`src/rtl/conv_pkg.sv`:
```
// Shared types and geometry helpers for the conv layer writeback path.
package conv_pkg;

    typedef enum logic [1:0] {
        S_IDLE,
        S_WAIT_BANK,
        S_RUN,
        S_DONE
    } state_t;

    function automatic int ofm_size(input int ifm, input int k);
        return ifm - k + 1;
    endfunction

    // Pixel count of one output map for the default 32x32 input, 5x5 kernel layer
    localparam int OFM_PIXELS = ofm_size(32, 5) * ofm_size(32, 5);

endpackage

```
`src/rtl/conv_ofm_writeback.sv`:
```
// Scatters a pixel-major, filter-innermost result stream into per-filter IFM banks.
// Define CONV_OFM_PINGPONG_EN for a double-buffered bank select gated by i_next_bank_free.
module conv_ofm_writeback
    import conv_pkg::*;
#(
    parameter int DATA_WIDTH        = 32,
    parameter int IFM_SIZE          = 32,
    parameter int KERNAL_SIZE       = 5,
    parameter int NUMBER_OF_FILTERS = 15,
    parameter int ADDRESS_SIZE_OFM  = $clog2((IFM_SIZE - KERNAL_SIZE + 1) * (IFM_SIZE - KERNAL_SIZE + 1))
) (
    input  logic                         i_clk,
    input  logic                         i_reset,
    input  logic                         i_frame_start,
    input  logic                         i_in_valid,
    input  logic [DATA_WIDTH-1:0]        i_data_in,
`ifdef CONV_OFM_PINGPONG_EN
    input  logic [1:0]                   i_next_bank_free,
    output logic [ADDRESS_SIZE_OFM:0]    o_ofm_address,
`else
    output logic [ADDRESS_SIZE_OFM-1:0]  o_ofm_address,
`endif
    output logic [DATA_WIDTH-1:0]        o_ofm_data,
    output logic [NUMBER_OF_FILTERS-1:0] o_ofm_enable_write,
    output logic                         o_busy,
    output logic                         o_frame_done,
    output logic                         o_error
);

    localparam int OFM_SIZE = ofm_size(IFM_SIZE, KERNAL_SIZE);
    localparam int FW       = (NUMBER_OF_FILTERS > 1) ? $clog2(NUMBER_OF_FILTERS) : 1;
    localparam int CW       = (OFM_SIZE > 1) ? $clog2(OFM_SIZE) : 1;

    localparam logic [FW-1:0]               FILT_LAST = FW'(NUMBER_OF_FILTERS - 1);
    localparam logic [CW-1:0]               POS_LAST  = CW'(OFM_SIZE - 1);
    localparam logic [ADDRESS_SIZE_OFM-1:0] ROW_STEP  = ADDRESS_SIZE_OFM'(OFM_SIZE);

    state_t                         r_state;
    logic [FW-1:0]                  r_filt;
    logic [CW-1:0]                  r_col;
    logic [CW-1:0]                  r_row;
    logic [ADDRESS_SIZE_OFM-1:0]    r_base;
    logic [DATA_WIDTH-1:0]          r_ofm_data;
    logic [ADDRESS_SIZE_OFM-1:0]    r_ofm_address;
    logic [NUMBER_OF_FILTERS-1:0]   r_ofm_enable_write;
    logic                           r_busy;
    logic                           r_frame_done;
    logic                           r_error;

    logic [ADDRESS_SIZE_OFM-1:0]    w_pixel_addr;
    logic                           w_last_filt;
    logic                           w_last_pixel;
    logic                           w_bank_ready;

    // r_base tracks row*OFM_SIZE so the pixel address needs only an adder
    assign w_pixel_addr = r_base + ADDRESS_SIZE_OFM'(r_col);
    assign w_last_filt  = (r_filt == FILT_LAST);
    assign w_last_pixel = (r_row == POS_LAST) && (r_col == POS_LAST);

`ifdef CONV_OFM_PINGPONG_EN
    logic r_bank;
    assign w_bank_ready  = i_next_bank_free[r_bank];
    assign o_ofm_address = {r_bank, r_ofm_address};
`else
    assign w_bank_ready  = 1'b1;
    assign o_ofm_address = r_ofm_address;
`endif

    assign o_ofm_data         = r_ofm_data;
    assign o_ofm_enable_write = r_ofm_enable_write;
    assign o_busy             = r_busy;
    assign o_frame_done       = r_frame_done;
    assign o_error            = r_error;

    always_ff @(posedge i_clk or posedge i_reset) begin
        if (i_reset) begin
            r_state            <= S_IDLE;
            r_filt             <= '0;
            r_col              <= '0;
            r_row              <= '0;
            r_base             <= '0;
            r_ofm_data         <= '0;
            r_ofm_address      <= '0;
            r_ofm_enable_write <= '0;
            r_busy             <= 1'b0;
            r_frame_done       <= 1'b0;
            r_error            <= 1'b0;
`ifdef CONV_OFM_PINGPONG_EN
            r_bank             <= 1'b0;
`endif
        end else begin
            r_ofm_enable_write <= '0;
            r_frame_done       <= 1'b0;
            case (r_state)
                S_IDLE: begin
                    if (i_in_valid) begin
                        r_error <= 1'b1;
                    end
                    if (i_frame_start) begin
                        r_busy <= 1'b1;
                        if (w_bank_ready) begin
                            r_filt  <= '0;
                            r_col   <= '0;
                            r_row   <= '0;
                            r_base  <= '0;
                            r_state <= S_RUN;
                        end else begin
                            r_state <= S_WAIT_BANK;
                        end
                    end
                end
                S_WAIT_BANK: begin
                    if (i_in_valid || i_frame_start) begin
                        r_error <= 1'b1;
                    end
                    if (w_bank_ready) begin
                        r_filt  <= '0;
                        r_col   <= '0;
                        r_row   <= '0;
                        r_base  <= '0;
                        r_state <= S_RUN;
                    end
                end
                S_RUN: begin
                    if (i_frame_start) begin
                        r_error <= 1'b1;
                    end
                    if (i_in_valid) begin
                        r_ofm_data         <= i_data_in;
                        r_ofm_address      <= w_pixel_addr;
                        r_ofm_enable_write <= NUMBER_OF_FILTERS'(1) << r_filt;
                        if (w_last_filt && w_last_pixel) begin
                            r_frame_done <= 1'b1;
                            r_state      <= S_DONE;
                        end else if (!w_last_filt) begin
                            r_filt <= r_filt + FW'(1);
                        end else begin
                            r_filt <= '0;
                            if (r_col == POS_LAST) begin
                                r_col  <= '0;
                                r_row  <= r_row + CW'(1);
                                r_base <= r_base + ROW_STEP;
                            end else begin
                                r_col <= r_col + CW'(1);
                            end
                        end
                    end
                end
                S_DONE: begin
                    if (i_in_valid || i_frame_start) begin
                        r_error <= 1'b1;
                    end
                    r_busy  <= 1'b0;
                    r_state <= S_IDLE;
`ifdef CONV_OFM_PINGPONG_EN
                    r_bank  <= ~r_bank;
`endif
                end
                default: begin
                    r_state <= S_IDLE;
                end
            endcase
        end
    end

endmodule
```
`config.mk`:
```
export PLATFORM = ihp-sg13g2
export DESIGN_NAME = conv_ofm_writeback
export DESIGN_NICKNAME = d
export VERILOG_FILES = /design/src/rtl/conv_pkg.sv /design/src/rtl/conv_ofm_writeback.sv
export SDC_FILE = /design/constraint.sdc
export NUM_CORES = 1
export LEC_CHECK = 0
export BUFFER_PORTS_ARGS = -buffer_cell sg13g2_buf_2
export CAP_MARGIN = 25
export CORE_MARGIN = 20
export CORE_UTILIZATION = 48
export DETAILED_ROUTE_END_ITERATION = 7
export GPL_TIMING_DRIVEN = 0
export PLACE_DENSITY = 0.77
export SYNTH_ARGS = -nofsm -noshare
export SYNTH_HDL_FRONTEND = slang
export SYNTH_SLANG_ARGS = --single-unit
```
`constraint.sdc`:
```
create_clock -name i_clk -period 2.1 [get_ports i_clk]
set_input_delay 0.42 -clock i_clk [delete_from_list [all_inputs] [get_ports i_clk]]
set_output_delay 0.42 -clock i_clk [all_outputs]
set_load 0.005 [all_outputs]
```
==> results of run 1 <==
## report_power, final
part           internal [W]  switching [W]
logic              0.000315       0.000334
clock network      0.000592       0.000419
registers           0.00246       0.000111
## flip-flops by register name, indices dropped and copies added, names as in the netlist, 2 cells and up
register	count
o_ofm_data	32
o_ofm_enable_write	15
o_ofm_address	10
r_base	8
r_col	5
r_row	5
r_filt	4
r_state	2
## layer usage
layer,vias up,global-route usage [%]
Metal5,-,0
Metal4,0,0.0538
Metal3,41,12.2
Metal2,1347,17.4
Metal1,1486,-
## through the flow
stage                     cells  cell area (um^2)  util, %  power [W]  hold slack [ps]
after floorplan             323              6740        -    0.00295              270
after global placement      418              7600     56.7    0.00318              271
after detailed placement    448              7810     58.4    0.00323              277
after CTS                   477              8270     61.8    0.00424              262
after global routing        477              8280     61.8    0.00438              227
final                       477              8280     61.8    0.00423              270
## cells in the mapped netlist (2+ instances only)
library cell,instances
xnor2_1,5
buf_1,9
inv_1,10
dfrbpq_1,84
nand4_1,11
nand3_1,13
nor2b_1,2
buf_4,2
buf_2,2
nor3_1,2
nor2_1,28
nand2b_1,10
a21oi_1,7
nand2_1,19
o21ai_1,26
and3_1,2
and2_1,18
a21o_1,7
nor4_1,4
or2_1,5
mux2_1,42
xor2_1,5
a22oi_1,3
## kinds of logic (layout without fill, tap and decap cells)
| kind of cell | Yosys count | after routing | synth area share [%] |
|---|---|---|---|
| simple gates | 118 | 118 | 15.5 |
| flops | 84 | 84 | 61.1 |
| compound gates | 44 | 44 | 6.46 |
| mux | 42 | 42 | 11.3 |
| buf+inv | 25 | 179 | 3.50 |
| xor+xnor | 10 | 10 | 2.16 |
## worst max-delay path, stage by stage, from the launching register on
cell,delay [ps]
dfrbpq_1,190
buf_8,70
buf_1,160
nor2b_2,200
a21oi_1,120
a221oi_1,130
buf_4,140
buf_1,210
buf_16,130
buf_1,150
nand4_1,180
o21ai_1,120
## repair_timing
item                                    CTS  global route
endpoints found under the setup margin    0             1
gates resized for setup                   0             1
setup buffers                             0             0
## worst paths after layout
kind	endpoint	cells past startpoint
setup / recovery	r_base[4]	11
hold / removal	o_ofm_data[3]	2
setup reg to reg	r_base[4]	11
hold reg to reg	o_ofm_address[8]	2
max in group asynchronous	o_ofm_enable_write[0]	7
min in group asynchronous	o_ofm_data[28]	4
## area by class of cell
class	count	area (um^2)	area share [%]
multi-input combinational	214	2390	28.9
clock buffer	17	392	4.74
inverter	10	54.4	0.658
timing repair buffer	125	1080	13.0
buffer	15	181	2.19
clock inverter	12	65.3	0.789
sequential	84	4120	49.7
## placed cells by master (no fill, tap or decap)
cell,instances
buf_16,1
buf_1,39
nor3_1,2
nand4_1,11
nor2b_2,1
nand2_1,19
mux2_1,42
o21ai_1,26
buf_8,17
nor4_1,4
nor2_1,28
nor2b_1,1
or3_1,1
xor2_1,5
buf_4,3
nand2b_1,10
a221oi_1,1
dfrbpq_1,84
nor4_2,1
buf_2,97
and3_1,2
a21o_1,7
xnor2_1,5
nand3_1,13
or2_1,5
and2_2,1
a21oi_1,7
nand3b_1,1
a22oi_1,3
inv_1,22
and2_1,18
==> insert_results.sql, run 1 <==
INSERT INTO impl_metrics (metric_group, metric, value, unit) VALUES
('place', 'preCtsSetupSlack', '144', 'ps'),
('detailed_routing', 'wl_metal4', '207', 'um'),
('power_and_ir_drop', 'maximum_vdd_drop', '6580', 'uV'),
('status', 'outcome', 'finished with violations', ''),
('power_and_ir_drop', 'p_leak', '379', 'nW'),
('timing', 'slew-limit-headroom', '86.0', '%'),
('grt', 'grt_antenna_before_repair', '0', ''),
('grt', 'global_route_wire_length_before_repair', '20800', 'um'),
('detailed_routing', 'detailedRoute.firstPassIterationCount', '4', ''),
('detailed_routing', 'dr.first_iter.drc_count', '140', ''),
('critical_path', 'setup.worst_path.end_class', 'flip-flop', ''),
('critical_path', 'worstPathRequired', '2310', 'ps'),
('floorplan', 'io_pins', '96', ''),
('timing', 'highest_achievable_clock_rate', '0.520', 'GHz'),
('critical_path', 'setup.reg_to_reg.worst_slack', '180', 'ps'),
('synth', 'cell_count_after_synthesis', '323', ''),
('clock_tree', 'worstSkewPairLatency', '340', 'ps'),
('critical_path', 'critical_path_peak_fanout', '8', ''),
('timing', 'drv_slew', '0', ''),
('grt', 'globalRouteOverflowTotal', '0', ''),
('final_layout', 'flow.area_growth_from_synthesis', '22.9', '%'),
('floorplan', 'std_cell_rows', '30', ''),
('synth', 'netlist_top_cells_area', 'dfrbpq_1 (61%), mux2_1 (11%), o21ai_1 (3.5%), nor2_1 (3.0%), and2_1 (2.4%)', ''),
('timing', 'drv_fanout', '1', ''),
('detailed_routing', 'drc_viols', '0', ''),
('status', 'failing_checks', 'fanout limit', ''),
('detailed_routing', 'top_layer', 'Metal4', ''),
('timing', 'setup_violations', '0', ''),
('synth', 'synth_largest_type_area_fraction', '61.1', '%'),
('critical_path', 'crit_path_start', 'r_filt[1]', ''),
('timing', 'min_period_over_period', '91.6', '%'),
('clock_tree', 'cts_sinks', '84', ''),
('final_layout', 'fraction_of_final_layout_cells_sized_beyond_drive_strength_1', '25.4', '%'),
('critical_path', 'timing.critical_path.arrival', '2130', 'ps'),
('floorplan', 'dieArea', '0.0251', 'mm^2'),
('place', 'finalWeightedCongestion', '0.607', ''),
('grt', 'number_of_global_route_vias_before_repair', '2993', ''),
('detailed_routing', 'metal2Wirelength', '6710', 'um'),
('synth', 'synth_sequential_area_ratio', '61.1', '%'),
('detailed_routing', 'count_of_vias_placed_by_the_detailed_router', '2874', ''),
('timing', 'fin_ws', '176', 'ps'),
('critical_path', 'timing.setup.critical_path_class', 'reg2reg', ''),
('place', 'port_buffers', '95', ''),
('critical_path', 'crit_reg_reg_startpoint', 'r_filt[1]', ''),
('timing', 'timing.clock.skew', '12.5', 'ps'),
('clock_tree', 'cts.path.max_buffers', '2', ''),
('timing', 'sum_of_negative_setup_slack', '0', 'ps'),
('grt', 'pin_count_of_the_biggest_net_entering_global_routing', '17', ''),
('grt', 'grt_util_all_layers', '7.25', '%'),
('place', 'dp.final_hpwl', '10300', 'um'),
('floorplan', 'die_y', '158', 'um'),
('detailed_routing', 'wirelength', '13200', 'um'),
('synth', 'synth_cell_type_count', '30', ''),
('synth', 'post_synth_instance_area', '0.00674', 'mm^2'),
('timing', 'fin_crit', '1920', 'ps'),
('worst_hold_path', 'startpoint_of_the_most_critical_hold_path', 'i_data_in[3]', ''),
('synth', 'yosys_most_used_dff', 'dfrbpq_1', ''),
('clock_tree', 'path_clk_slew', '40', 'ps'),
('detailed_routing', 'detail_route_metal3_wl', '6290', 'um'),
('detailed_routing', 'detail-route-antenna-nets', '0', ''),
('synth', 'synthDominantAreaCellType', 'dfrbpq_1', ''),
('clock_tree', 'postCtsHoldBufs', '0', ''),
('floorplan', 'dieWidth', '158', 'um'),
('floorplan', 'taps_inserted', '0', ''),
('timing', 'hold_violations', '0', ''),
('synth', 'yosys_warning_count', '1', ''),
('final_layout', 'fillCellCount', '652', ''),
('timing', 'rsz0062_at_grt', 'false', ''),
('detailed_routing', 'detail_route.wl_per_cell', '27.7', 'um'),
('detailed_routing', 'route.detailed.vias_per_inst', '6.03', ''),
('flow_run', 'max_cap_violations', '0', '');
(Power assumes the default switching activity.)
==> inputs of run 2 (changes only) <==
--- a/config.mk
+++ b/config.mk
@@ -5,13 +5,14 @@
 export SDC_FILE = /design/constraint.sdc
 export NUM_CORES = 1
 export LEC_CHECK = 0
-export BUFFER_PORTS_ARGS = -buffer_cell sg13g2_buf_2
+export BUFFER_PORTS_ARGS = -buffer_cell sg13g2_buf_4
 export CAP_MARGIN = 25
 export CORE_MARGIN = 20
 export CORE_UTILIZATION = 48
 export DETAILED_ROUTE_END_ITERATION = 7
 export GPL_TIMING_DRIVEN = 0
 export PLACE_DENSITY = 0.77
+export SKIP_LAST_GASP = 1
 export SYNTH_ARGS = -nofsm -noshare
 export SYNTH_HDL_FRONTEND = slang
 export SYNTH_SLANG_ARGS = --single-unit
==> run 2 against run 1 <==
The flow still finishes with violations (fanout limit). Die area stayed put. Routed wire length rose by 2.3%. Non-clock buffer count down 1. Largest cell class unchanged. Clock skew fell by 9.7 ps. Combinational power is 10% higher. Sequential power is essentially flat. Largest power group unchanged. Highest routed layer unchanged. Register-to-register slack worse by 30 ps.
==> insert_results.sql, run 2 (synthesis gave the netlist of run 1 again) <==
INSERT INTO impl_metrics (metric_group, metric, value, unit) VALUES
('place', 'finalWeightedCongestion', '0.606', ''),
('critical_path', 'worst_path_largest_cell_delay', '310', 'ps'),
('floorplan', 'dieWidth', '158', 'um'),
('detailed_routing', 'dr.first_iter.drc_count', '131', ''),
('critical_path', 'most_frequent_cell_on_the_critical_path', 'buf_1', ''),
('timing', 'hold_violations', '0', ''),
('clock_tree', 'cts_inserted_buffers', '17', ''),
('final_layout', 'n_antenna_cell', '0', ''),
('worst_hold_path', 'holdCritPathClass', 'in2reg', ''),
('timing', 'min_period_over_period', '92.8', '%'),
('timing', 'rsz0062_at_grt', 'false', ''),
('final_layout', 'finish.net_count', '502', ''),
('clock_tree', 'postCtsSetupBuffers', '0', ''),
('timing', 'setup_violations', '0', ''),
('final_layout', 'layout.cells.most_common_list', 'buf_4 (98), dfrbpq_1 (84), mux2_1 (42)', ''),
('place', 'preCtsSetupSlack', '119', 'ps'),
('critical_path', 'timing.critical_path.arrival', '2150', 'ps'),
('power_and_ir_drop', 'net_switching_power', '0.000869', 'W'),
('critical_path', 'setup.worst_path.end_class', 'flip-flop', ''),
('final_layout', 'fillCellCount', '615', ''),
('critical_path', 'crit_path_start', 'r_col[3]', ''),
('detailed_routing', 'detail_route.wl_per_cell', '28.4', 'um'),
('timing', 'timing_worst_slew_pin_value', '342', 'ps'),
('final_layout', 'final_area', '0.00879', 'mm^2'),
('detailed_routing', 'wirelength', '13500', 'um'),
('clock_tree', 'clk_root_buffer_cell', 'buf_4', ''),
('critical_path', 'critical_path.slowest_cell', 'nor4_2', ''),
('clock_tree', 'worstSkewPairLatency', '340', 'ps'),
('power_and_ir_drop', 'maximum_vdd_drop', '7540', 'uV'),
('place', 'placement_cell_area', '0.00832', 'mm^2'),
('final_layout', 'largest_register_ff_count', '32', ''),
('timing', 'timing.clock.skew', '2.77', 'ps'),
('critical_path', 'timing.setup.critical_path_class', 'reg2reg', ''),
('power_and_ir_drop', 'pwr-share-comb', '16.6', '%'),
('detailed_routing', 'route.detailed.vias_per_inst', '5.97', ''),
('clock_tree', 'cts.path.max_buffers', '2', ''),
('floorplan', 'taps_inserted', '0', ''),
('final_layout', 'mostFrequentLayoutCell', 'buf_4', ''),
('timing', 'highest_achievable_clock_rate', '0.513', 'GHz'),
('worst_hold_path', 'worstHoldPathCells', '2', ''),
('detailed_routing', 'drc_viols', '0', ''),
('timing', 'slew-limit-headroom', '86.4', '%'),
('critical_path', 'setup.worst_path.start_class', 'flip-flop', ''),
('clock_tree', 'tritoncts', 'done', ''),
('grt', 'globalRouteOverflowTotal', '0', ''),
('place', 'dp.final_hpwl', '10600', 'um'),
('clock_tree', 'path_clk_slew', '40', 'ps'),
('power_and_ir_drop', 'power.share.clock', '23.6', '%'),
('floorplan', 'std_cell_rows', '30', ''),
('timing', 'drv_fanout', '1', ''),
('place', 'port_buffers', '95', ''),
('timing', 'fin_worst_hold_slack', '273', 'ps'),
('critical_path', 'critical_path_peak_fanout', '8', ''),
('place', 'placedCellCount', '447', ''),
('floorplan', 'floorplan.initialDensity', '50.3', '%'),
('timing', 'drv_slew', '0', ''),
('detailed_routing', 'wl_metal4', '168', 'um'),
('floorplan', 'dieArea', '0.0251', 'mm^2'),
('final_layout', 'final_cell_count_no_fill', '476', ''),
('timing', 'fin_crit', '1950', 'ps'),
('power_and_ir_drop', 'cellInternalPower', '0.00343', 'W'),
('clock_tree', 'cts_sinks', '84', ''),
('critical_path', 'crit_reg_reg_startpoint', 'r_col[3]', ''),
('worst_hold_path', 'startpoint_of_the_most_critical_hold_path', 'i_data_in[1]', ''),
('detailed_routing', 'detailedRoute.firstPassIterationCount', '4', ''),
('critical_path', 'worstPathRequired', '2300', 'ps'),
('power_and_ir_drop', 'p_leak', '363', 'nW'),
('critical_path', 'reg2regPathDepth', '9', ''),
('grt', 'number_of_global_route_vias_before_repair', '2880', ''),
('flow_run', 'max_cap_violations', '0', ''),
('clock_tree', 'cts-htree-levels', '4', ''),
('status', 'failing_checks', 'fanout limit', ''),
('power_and_ir_drop', 'switching_share', '20.2', '%'),
('detailed_routing', 'count_of_vias_placed_by_the_detailed_router', '2841', ''),
('timing', 'fin_ws', '150', 'ps'),
('grt', 'global_route_wire_length_before_repair', '21000', 'um'),
('final_layout', 'flow.area_growth_from_synthesis', '30.4', '%'),
('grt', 'grt_util_all_layers', '7.51', '%'),
('final_layout', 'fraction_of_final_layout_cells_sized_beyond_drive_strength_1', '25.4', '%'),
('grt', 'pin_count_of_the_biggest_net_entering_global_routing', '17', ''),
('detailed_routing', 'top_layer', 'Metal4', ''),
('floorplan', 'core_region_area', '0.0134', 'mm^2'),
('critical_path', 'worstPathCellList', 'nand4_1, nor4_2, a221oi_1, buf_4, buf_1, buf_16, buf_1, and2_2, o21ai_1', ''),
('status', 'outcome', 'finished with violations', ''),
('power_and_ir_drop', 'power-per-cell-area', '490', 'mW/mm^2'),
('detailed_routing', 'detail_route_metal3_wl', '6400', 'um'),
('critical_path', 'setup.reg_to_reg.worst_slack', '150', 'ps'),
('detailed_routing', 'detail-route-antenna-nets', '0', ''),
('detailed_routing', 'metal2Wirelength', '6940', 'um'),
('floorplan', 'die_y', '158', 'um'),
('grt', 'grt_antenna_before_repair', '0', ''),
('critical_path', 'critical_path.reg2reg.endpoint', 'r_row[0]', ''),
('floorplan', 'io_pins', '96', ''),
('power_and_ir_drop', 'power_frac_seq', '59.8', '%'),
('worst_hold_path', 'min_delay_worst_endpoint', 'o_ofm_data[1]', '');
==> run 2: cell types whose count changed in the layout (fill, tap and decap cells not counted) <==
cell,change
buf_4,+95
buf_2,-95
buf_1,-1
==> run 2: worst max-delay path by stage <==
| stage | to | slack [ps] | cells past startpoint |
|---|---|---|---|
| after floorplan | o_busy | 20 | 1 |
| after global placement | r_row[3] | -510 | 2 |
| after detailed placement | r_base[4] | 120 | 10 |
| after CTS | r_base[4] | 120 | 11 |
| after global routing | r_base[4] | 30 | 11 |
| final | r_row[0] | 150 | 9 |
==> run 2: critical path, delay by kind of cell, from the launching register on <==
family                 cells  cell delay (ps)
buffers and inverters      4              540
flip-flops                 1              240
AO/OA/AOI/OAI              2              270
AND/OR/NAND/NOR            3              750
==> run 2: through the flow <==
| stage | TNS [ps] | utilization (%) | total power (W) |
|---|---|---|---|
| after floorplan | 0 | - | 0.00295 |
| after global placement | -41650 | 60.6 | 0.00326 |
| after detailed placement | 0 | 62.2 | 0.00330 |
| after CTS | 0 | 65.6 | 0.00432 |
| after global routing | 0 | 65.6 | 0.00448 |
| final | 0 | 65.6 | 0.00430 |
==> run 2: what timing repair did <==
item / CTS / global route
hold buffers: 0 / 0
resized for setup: 0 / 1
setup endpoints to repair: 0 / 1
==> run 2: area by class of cell <==
cell class	instances	area (um^2)	share of cell area (%)
clock buffers	17	392	4.46
repair buffers	124	1590	18.1
multi-input cells	214	2390	27.2
flip-flops and latches	84	4120	46.8
clock inverters	12	65.3	0.743
plain buffers	15	181	2.07
inverters	10	54.4	0.620
==> run 2: routing by layer <==
metal,up-vias,track usage (%)
Metal5,-,0
Metal4,0,0
Metal3,45,12.0
Metal2,1308,18.8
Metal1,1488,-
==> run 2: power by group through the flow <==
stage / sequential [W] / clock, W / combinational (W)
3_5_place_dp: 0.00259 / 0 / 0.000710
3_3_place_gp: 0.00259 / 0 / 0.000668
5_1_grt: 0.00259 / 0.00109 / 0.000788
6_report: 0.00257 / 0.00102 / 0.000716
4_1_cts: 0.00257 / 0.00103 / 0.000718
2_1_floorplan: 0.00257 / 0 / 0.000383
